===== src/rtl/divisor_secuencial_4b.sv =====
// -----------------------------------------------------------------------------
// divisor_secuencial_4b
//
// Sequential restoring divider. A start pulse latches an unsigned num/den pair.
// The divider then produces one quotient bit per clock for WIDTH clocks. A
// single-cycle done pulse reports quotient (result), remainder (rest) and the
// divide-by-zero flag.
//
// Ports
//   clk       in   1      system clock, rising edge
//   rst       in   1      synchronous, active-high reset
//   start     in   1      begin a division; accepted in IDLE or DONE only
//   num       in   WIDTH  dividend, unsigned
//   den       in   WIDTH  divisor, unsigned
//   busy      out  1      high while iterating (CALC state)
//   done      out  1      one-cycle pulse; result/rest/div_zero updated
//   result    out  WIDTH  quotient, held until next done
//   rest      out  WIDTH  remainder, held until next done
//   div_zero  out  1      den was 0 for the operation last reported
//
// Handshake: start is sampled on a clock edge. It is acted upon only when busy
// is low (IDLE or DONE). The outputs result/rest/div_zero are valid from the
// cycle where done=1 until the next done pulse or reset.
//
// Timing: start is sampled at edge k. busy is high after edges k..k+WIDTH-1.
// done is high after edge k+WIDTH. Latency does not depend on the data. A start
// arriving during the done cycle chains the next operation with no idle gap.
// -----------------------------------------------------------------------------
module divisor_secuencial_4b #(
  parameter int WIDTH = 4
) (
  input  logic             clk,
  input  logic             rst,
  input  logic             start,
  input  logic [WIDTH-1:0] num,
  input  logic [WIDTH-1:0] den,
  output logic             busy,
  output logic             done,
  output logic [WIDTH-1:0] result,
  output logic [WIDTH-1:0] rest,
  output logic             div_zero
);

  localparam int CW = $clog2(WIDTH) + 1;

  typedef enum logic [1:0] {
    IDLE = 2'd0,
    CALC = 2'd1,
    DONE = 2'd2
  } state_t;

  state_t state, state_nxt;

  logic [WIDTH-1:0] q;      // dividend shifting out, quotient shifting in
  logic [WIDTH-1:0] d;      // latched divisor
  logic [WIDTH:0]   r;      // partial remainder, one guard bit
  logic [CW-1:0]    cnt;    // iterations still to run

  logic [WIDTH:0]   t;
  logic             ge;
  logic [WIDTH:0]   r_nxt;
  logic [WIDTH-1:0] q_nxt;
  logic             last_iter;

  // One restoring step: shift the next dividend bit into the remainder.
  // Subtract the divisor when the remainder can take it.
  always_comb begin
    t     = {r[WIDTH-1:0], q[WIDTH-1]};
    ge    = (t >= {1'b0, d});
    r_nxt = ge ? (t - {1'b0, d}) : t;
    q_nxt = {q[WIDTH-2:0], ge};
  end

  assign last_iter = (cnt == CW'(1));

  // ---------------------------------------------------------------------------
  // FSM state register
  // ---------------------------------------------------------------------------
  always_ff @(posedge clk) begin
    if (rst) state <= IDLE;
    else     state <= state_nxt;
  end

  // ---------------------------------------------------------------------------
  // FSM next-state logic
  // ---------------------------------------------------------------------------
  always_comb begin
    state_nxt = state;
    case (state)
      IDLE:    if (start) state_nxt = CALC;
      CALC:    if (last_iter) state_nxt = DONE;
      DONE:    state_nxt = start ? CALC : IDLE;
      default: state_nxt = IDLE;
    endcase
  end

  assign busy = (state == CALC);
  assign done = (state == DONE);

  // ---------------------------------------------------------------------------
  // Datapath. The results are loaded on the final iteration, so they are
  // already valid in the cycle where done is high.
  // ---------------------------------------------------------------------------
  always_ff @(posedge clk) begin
    if (rst) begin
      q        <= '0;
      d        <= '0;
      r        <= '0;
      cnt      <= '0;
      result   <= '0;
      rest     <= '0;
      div_zero <= 1'b0;
    end else begin
      case (state)
        IDLE, DONE: begin
          if (start) begin
            q   <= num;
            d   <= den;
            r   <= '0;
            cnt <= CW'(WIDTH);
          end
        end
        CALC: begin
          q   <= q_nxt;
          r   <= r_nxt;
          cnt <= cnt - CW'(1);
          if (last_iter) begin
            result   <= q_nxt;
            rest     <= r_nxt[WIDTH-1:0];
            div_zero <= (d == '0);
          end
        end
        default: ;
      endcase
    end
  end

endmodule


===== config.mk =====
export PLATFORM = ihp-sg13g2
export DESIGN_NAME = divisor_secuencial_4b
export DESIGN_NICKNAME = d
export VERILOG_FILES = /design/src/rtl/divisor_secuencial_4b.sv
export SDC_FILE = /design/constraint.sdc
export NUM_CORES = 1
export LEC_CHECK = 0
export BUFFER_PORTS_ARGS = -buffer_cell sg13g2_buf_2
export CAP_MARGIN = 20
export CORE_UTILIZATION = 61
export DETAILED_ROUTE_END_ITERATION = 12
export HOLD_SLACK_MARGIN = 0.02
export PLACE_DENSITY = 0.86
export SYNTH_ARGS = -nofsm -noshare
export SYNTH_HDL_FRONTEND = slang
export SYNTH_SLANG_ARGS = --single-unit

===== constraint.sdc =====
create_clock -name clk -period 3.4 [get_ports clk]
set_clock_uncertainty 0.2 [all_clocks]
set_input_delay 0.68 -clock clk [delete_from_list [all_inputs] [get_ports clk]]
set_output_delay 0.68 -clock clk [all_outputs]
set_load 0.02 [all_outputs]

==> results of run 1 <==
[per-layer routing]
| layer | track usage | vias to the layer above | routed length, um |
|---|---|---|---|
| Metal1 | - | 696 | - |
| Metal2 | 0.1875 | 581 | 2738 |
| Metal3 | 0.09977 | 40 | 1904 |
| Metal4 | 0.0004948 | 0 | 163 |
| Metal5 | 0 | - | 0 |
[power groups by stage]
stage	registers (mW)	logic [mW]	clock network (mW)
5_1_grt	0.435	0.0741	0.108
3_5_place_dp	0.444	0.0654	0
6_report	0.435	0.0668	0.0968
3_3_place_gp	0.444	0.0628	0
4_1_cts	0.435	0.0657	0.0974
2_1_floorplan	0.443	0.0481	0
[worst max-delay path, stage by stage, from the launching register on]
cell	delay (ps)
dfrbpq_1	250
nand2b_2	130
inv_1	130
buf_2	140
[synth_stat cells (all sizes together) (2+ instances only)]
cell | count | area (um^2)
nand4 | 3 | 32.66
nor3 | 4 | 36.29
a22oi | 5 | 54.24
xnor2 | 3 | 43.55
or2 | 2 | 18.14
and2 | 3 | 27.22
nor2 | 10 | 72.58
a21oi | 25 | 232.2
a221oi | 3 | 43.55
nand2b | 6 | 65.32
nand2 | 31 | 225.0
nor2b | 6 | 58.06
mux2 | 2 | 36.29
nand3 | 6 | 54.43
a21o | 2 | 25.40
inv | 10 | 54.43
buf | 7 | 87.09
o21ai | 12 | 108.9
dfrbpq | 26 | 1274
[worst min-delay path by stage]
stage | depth (start not counted) | slack [ps] | endpoint | startpoint
2_1_floorplan | 2 | 80 | cnt[0] | cnt[0]
3_3_place_gp | 2 | 80 | div_zero | div_zero
3_5_place_dp | 2 | 90 | div_zero | div_zero
4_1_cts | 2 | 110 | div_zero | div_zero
5_1_grt | 2 | 130 | div_zero | div_zero
6_report | 2 | 100 | div_zero | div_zero
[registers in the layout (all words and copies together), names as in the netlist]
register  cells
d             4
q             4
r             4
rest          4
result        4
cnt           3
state         2
div_zero      1
[cell families after synthesis]
logic type	count (synthesis)
flip-flops	26
XOR/XNOR	3
AND/OR/NAND/NOR	76
multiplexers	2
AO/OA/AOI/OAI	47
buffers and inverters	17
other	1
[cell type report]
class                      instances  share of cell area
inverter                          10             0.01803
sequential                        26              0.4219
multi-input combinational        128              0.3966
clock inverter                     2            0.003606
clock buffer                       5             0.01502
timing repair buffer              29             0.08233
tie                               26             0.06250
==> reports/results.txt, run 1 <==
outcome = finished clean
Fmax achieved = 571.7 MHz
RR Startpoint = state[0]
Worst Setup EP = busy
number of buffers created by CTS = 5
cell area after synthesis = 0.002620 mm^2
Sw Ratio = 0.1910
WL final = 4806 um
Non-Filler Instances = 226
Max Root-Sink Buffers = 2
CTS tree = done
total number of vias = 1317
compound-gate portion of the synthesized area = 0.1772
final core utilization = 0.7704
Taps Inserted = 0
initial antenna violation count = 0
Crit. End Element = primary output
effective utilization at floorplan = 0.6685
most common flop cell mapped by yosys = dfrbpq_1
crit path DAT = 870 ps
Post-DRT Antenna Nets = 0
most common cell after layout, fill and taps aside = nand2_1
Comb power frac = 0.112
share of power burned in registers = 0.727
largest family of logic cells by synthesized area = simple AND/OR/NAND/NOR gates
first-pass GRT wire length = 7574 um
Final Net Count = 237
drt wl/cell = 21.27 um
Switch Pwr = 0.1144 mW
post-synth cell types = 30
GRT Overall Usage = 0.06918
post-route cell area = 0.003019 mm^2
worst path required time = 2520 ps
hold crit path type = reg2reg
hold-fix buffers at CTS = 0
unrepaired setup endpoints after global routing = no
XOR/XNOR Fraction of Synth Area = 0.01662
Setup crit start = state[0]
post-synthesis sequential area ratio = 0.4862
commonest cells after routing, fill and taps aside = nand2_1, buf_2, dfrbpq_1, tiehi, a21oi_1
Max Cap Viol = 0
iteration-0 DRC count of the detailed router = 87
hold slack = 101.4 ps
final setup TNS = 0 ps
worst slew pin tran = 249.2 ps
Tmin final = 1749 ps
Core Area = 0.003919 mm^2
pre-CTS WS = 1790 ps
maximum vdd drop = 0.002056 V
Clock power frac = 0.162
Setup Fix Bufs, Post-CTS = 0
Root Driver = buf_2
overall power = 0.5991 mW
RR Endpoint = rest[2]
Final Setup Violations = 0
post-synthesis mux area share = 0.01385
die height = 100.5 um
max-fanout violation count = 0
critical path class = reg2out
H-tree levels = 2
Placement Cell Area = 0.002963 mm^2
register area = 0.001274 mm^2
Area growth syn-to-layout = 15.24%
diodes inserted = 0
fin crit share = 0.5145
PD cells = 198.4 mW/mm^2
total clock sinks = 26
Clk pin slew, worst setup/hold paths = 80 ps
final hold vios = 0
area share of and/or/nand/nor cells after synthesis = 0.2493
r2r worst-path depth = 7
startpoint class of the critical path = flop
syn_area_per_cell = 15.23 um^2
dpl hpwl = 3785 um
setup ws final = 1651 ps
multi-input logic area = 0.001198 mm^2
share of layout cells above drive strength 1 = 0.1327
Post-route DRC = 0
die area = 0.01011 mm^2
worst skew pair latency = 220 ps
Rows = 16
GR Overflow Total = 0
Filler cells = 178
CTS-repair resized insts = 0
largest net degree at the start of global routing = 9
Synth Register Bits = 26
vias in the first global route = 1301
Post-Syn Instances = 172
Vias per Instance = 5.827
Slew Limit Fails = 0
slew margin rel. = 0.9006
IO Pins = 22
r2r setup slk = 1840 ps
YS warnings = 1
Cells after DPL = 219
CP Max Fanout = 7
Die Wd = 100.5 um
Leakage = 70.27 nW
DR pass1 iterations = 4
RD Place Congestion = 0.4851
IO Port Bufs = 21
Int Power = 0.4846 mW
No activity file was read; power rests on OpenSTA's default activity.
==> inputs of run 2 (changes only) <==
- ABC_AREA: not set -> 1
- CORE_UTILIZATION: 61 -> 50
- PLACE_DENSITY: 0.86 -> 0.76
- clock period: 3.4 -> 1.6 ns (I/O delays scaled with it)
==> reports/results.txt, run 2 <==
RR Startpoint = state[0]
CTS tree = done
Yosys top cell by area = dfrbpq_1
DR WL Metal3 = 1519 um (-20%)
Comb power frac = 0.122 (+0.010)
Post-Syn Instances = 142 (-17%)
dpl hpwl = 3115 um (-18%)
highest routed metal layer = Metal4
Setup crit start = state[0]
Synth top area share = 0.5524 (+0.06617)
Leakage = 104.3 nW (+48%)
Area growth syn-to-layout = 18.17%
Non-Filler Instances = 196 (-13%)
IO Pins = 22 (unchanged)
commonest cells after routing, fill and taps aside = buf_2, dfrbpq_1, tiehi
slew margin rel. = 0.9292 (+0.02858)
DR pass1 iterations = 4 (unchanged)
pre-CTS WS = 283.6 ps (-1506 ps)
maximum vdd drop = 0.003485 V (+69%)
GRT Overall Usage = 0.05595 (-0.01323)
max-fanout violation count = 0 (unchanged)
total number of vias = 1068 (-19%)
Post-DRT Antenna Nets = 0 (unchanged)
startpoint class of the critical path = flop
Int Power = 1.039 mW (+110%)
Rows = 17 (+1)
syn_area_per_cell = 16.24 um^2 (+6.6%)
Max stage delay on crit path = 210 ps (-40 ps)
worst slew pin tran = 177.6 ps (-71.65 ps)
Final Net Count = 207 (-13%)
most frequent cell after synthesis = dfrbpq_1
Routed Metal2 length = 2278 um (-17%)
final hold vios = 0 (unchanged)
Post-route DRC = 0 (unchanged)
largest net degree at the start of global routing = 9 (unchanged)
setup ws final = 239.5 ps (-1411 ps)
fin crit share = 0.8503
share of power burned in registers = 0.721 (-0.006)
Clock power frac = 0.157 (-0.005)
Taps Inserted = 0 (unchanged)
vias in the first global route = 1065 (-18%)
worst path cell trace = inv_1 -> nor4_2 -> nand2_2 -> inv_2 -> buf_1 -> o21ai_1 -> a21oi_1
PD cells = 477.1 mW/mm^2 (+140%)
IO Port Bufs = 21 (unchanged)
Slowest-stage cell, CP = dfrbpq_1
RR Endpoint = div_zero
Filler cells = 255 (+43%)
Max Root-Sink Buffers = 2 (unchanged)
most frequent cells after synthesis = dfrbpq_1, a21oi_1, o21ai_1
cell area after synthesis = 0.002306 mm^2 (-12%)
min-delay src = rst
hold crit path type = in2reg
Vias per Instance = 5.449 (-6.5%)
Crit. End Element = flop
initial antenna violation count = 0 (unchanged)
Metal4 WL = 84 um (-48%)
die height = 102.9 um (+2.4%)
drt wl/cell = 19.81 um (-6.9%)
r2r setup slk = 240 ps (-1600 ps)
GR Overflow Total = 0 (unchanged)
Placement Cell Area = 0.002669 mm^2 (-9.9%)
final setup TNS = 0 ps (unchanged)
hold-fix buffers at CTS = 0 (unchanged)
Worst Setup EP = div_zero
Clk pin slew, worst setup/hold paths = 80 ps (about the same)
Tmin final = 1360 ps
Final Setup Violations = 0 (unchanged)
critical path class = reg2reg
number of buffers created by CTS = 5 (unchanged)
post-route cell area = 0.002725 mm^2 (-9.7%)
RD Place Congestion = 0.4781 (-1.4%)
diodes inserted = 0 (unchanged)
top post-synthesis cells by area = dfrbpq_1, a21oi_1, o21ai_1
Cells after DPL = 189 (-14%)
most common flop cell mapped by yosys = dfrbpq_1
effective utilization at floorplan = 0.5340 (-0.1345)
Die Wd = 102.9 um (+2.4%)
Root Driver = buf_2
Synth Register Bits = 26 (unchanged)
Slew Limit Fails = 0 (unchanged)
CP Max Fanout = 8 (+1)
Sw Ratio = 0.2008 (+0.009764)
YS warnings = 1 (unchanged)
CTS-repair resized insts = 0 (unchanged)
Fmax achieved = 735.0 MHz
worst path required time = 1480 ps (-1040 ps)
worst skew pair latency = 220 ps (about the same)
share of layout cells above drive strength 1 = 0.2194 (+0.08664)
post-synth cell types = 22 (-27%)
iteration-0 DRC count of the detailed router = 63 (-28%)
Core Area = 0.004318 mm^2 (+10%)
post-synthesis sequential area ratio = 0.5524 (+0.06617)
outcome = finished clean
H-tree levels = 2 (unchanged)
unrepaired setup endpoints after global routing = no
total clock sinks = 26 (unchanged)
r2r worst-path depth = 7 (unchanged)
Switch Pwr = 0.2610 mW (+130%)
WL final = 3882 um (-19%)
Setup Fix Bufs, Post-CTS = 0 (unchanged)
first-pass GRT wire length = 6472 um (-15%)
hold slack = 47.43 ps (-54.00 ps)
crit path DAT = 1240 ps (+370 ps)
die area = 0.01059 mm^2 (+4.8%)
Max Cap Viol = 0 (unchanged)
==> run 2: area by class of cell <==
| cell class | instances | area [um^2] | area share |
|---|---|---|---|
| clock buffers | 5 | 45.36 | 0.01664 |
| multi-input cells | 93 | 872.7 | 0.3202 |
| tie cells | 26 | 188.7 | 0.06924 |
| repair buffers | 25 | 219.5 | 0.08056 |
| clock inverters | 2 | 10.89 | 0.003995 |
| flip-flops and latches | 26 | 1274 | 0.4674 |
| inverters | 19 | 114.3 | 0.04194 |
==> run 2: critical path, delay by kind of cell (launching register included) <==
family	cells	cell delay, ps
and+or+nand+nor	2	340
buffers and inverters	3	330
DFF	1	210
AOI/OAI and AO/OA	2	160
==> run 2: worst min path at each step <==
stage / to / slack, ps / cells past startpoint
5_1_grt: cnt[1] / 30 / 2
3_3_place_gp: result[1] / 80 / 2
3_5_place_dp: result[1] / 80 / 2
6_report: cnt[1] / 50 / 2
4_1_cts: cnt[1] / 40 / 2
2_1_floorplan: r[3] / 80 / 2
==> run 2: kinds of logic (layout without fill, tap and decap cells) <==
group	count (synthesis)	in the layout	synth area share
other	1	26	0.003147
DFF	26	26	0.5524
xor gates and xnor gates	4	4	0.02518
buffers and inverters	22	51	0.06609
AOI/OAI and AO/OA	46	46	0.1841
and+or+nand+nor	43	43	0.1692
==> run 2: routing by layer <==
layer | vias to the layer above | track usage
Metal5 | - | 0
Metal3 | 21 | 0.07572
Metal2 | 471 | 0.1582
Metal1 | 576 | -
Metal4 | 0 | 0.001384
==> run 2: power by group through the flow <==
stage | Clock (mW) | Combinational (mW) | Sequential, mW
final | 0.204 | 0.159 | 0.938
after detailed placement | 0 | 0.157 | 0.957
after CTS | 0.211 | 0.158 | 0.937
after global placement | 0 | 0.149 | 0.955
after floorplan | 0 | 0.112 | 0.955
after global routing | 0.235 | 0.181 | 0.938
==> run 2: per-stage QoR <==
step | util | power, mW
floorplan | - | 1.067
global route | 0.6311 | 1.353
global placement | 0.6181 | 1.104
detailed placement | 0.6181 | 1.114
CTS | 0.6311 | 1.305
finish | 0.6311 | 1.300
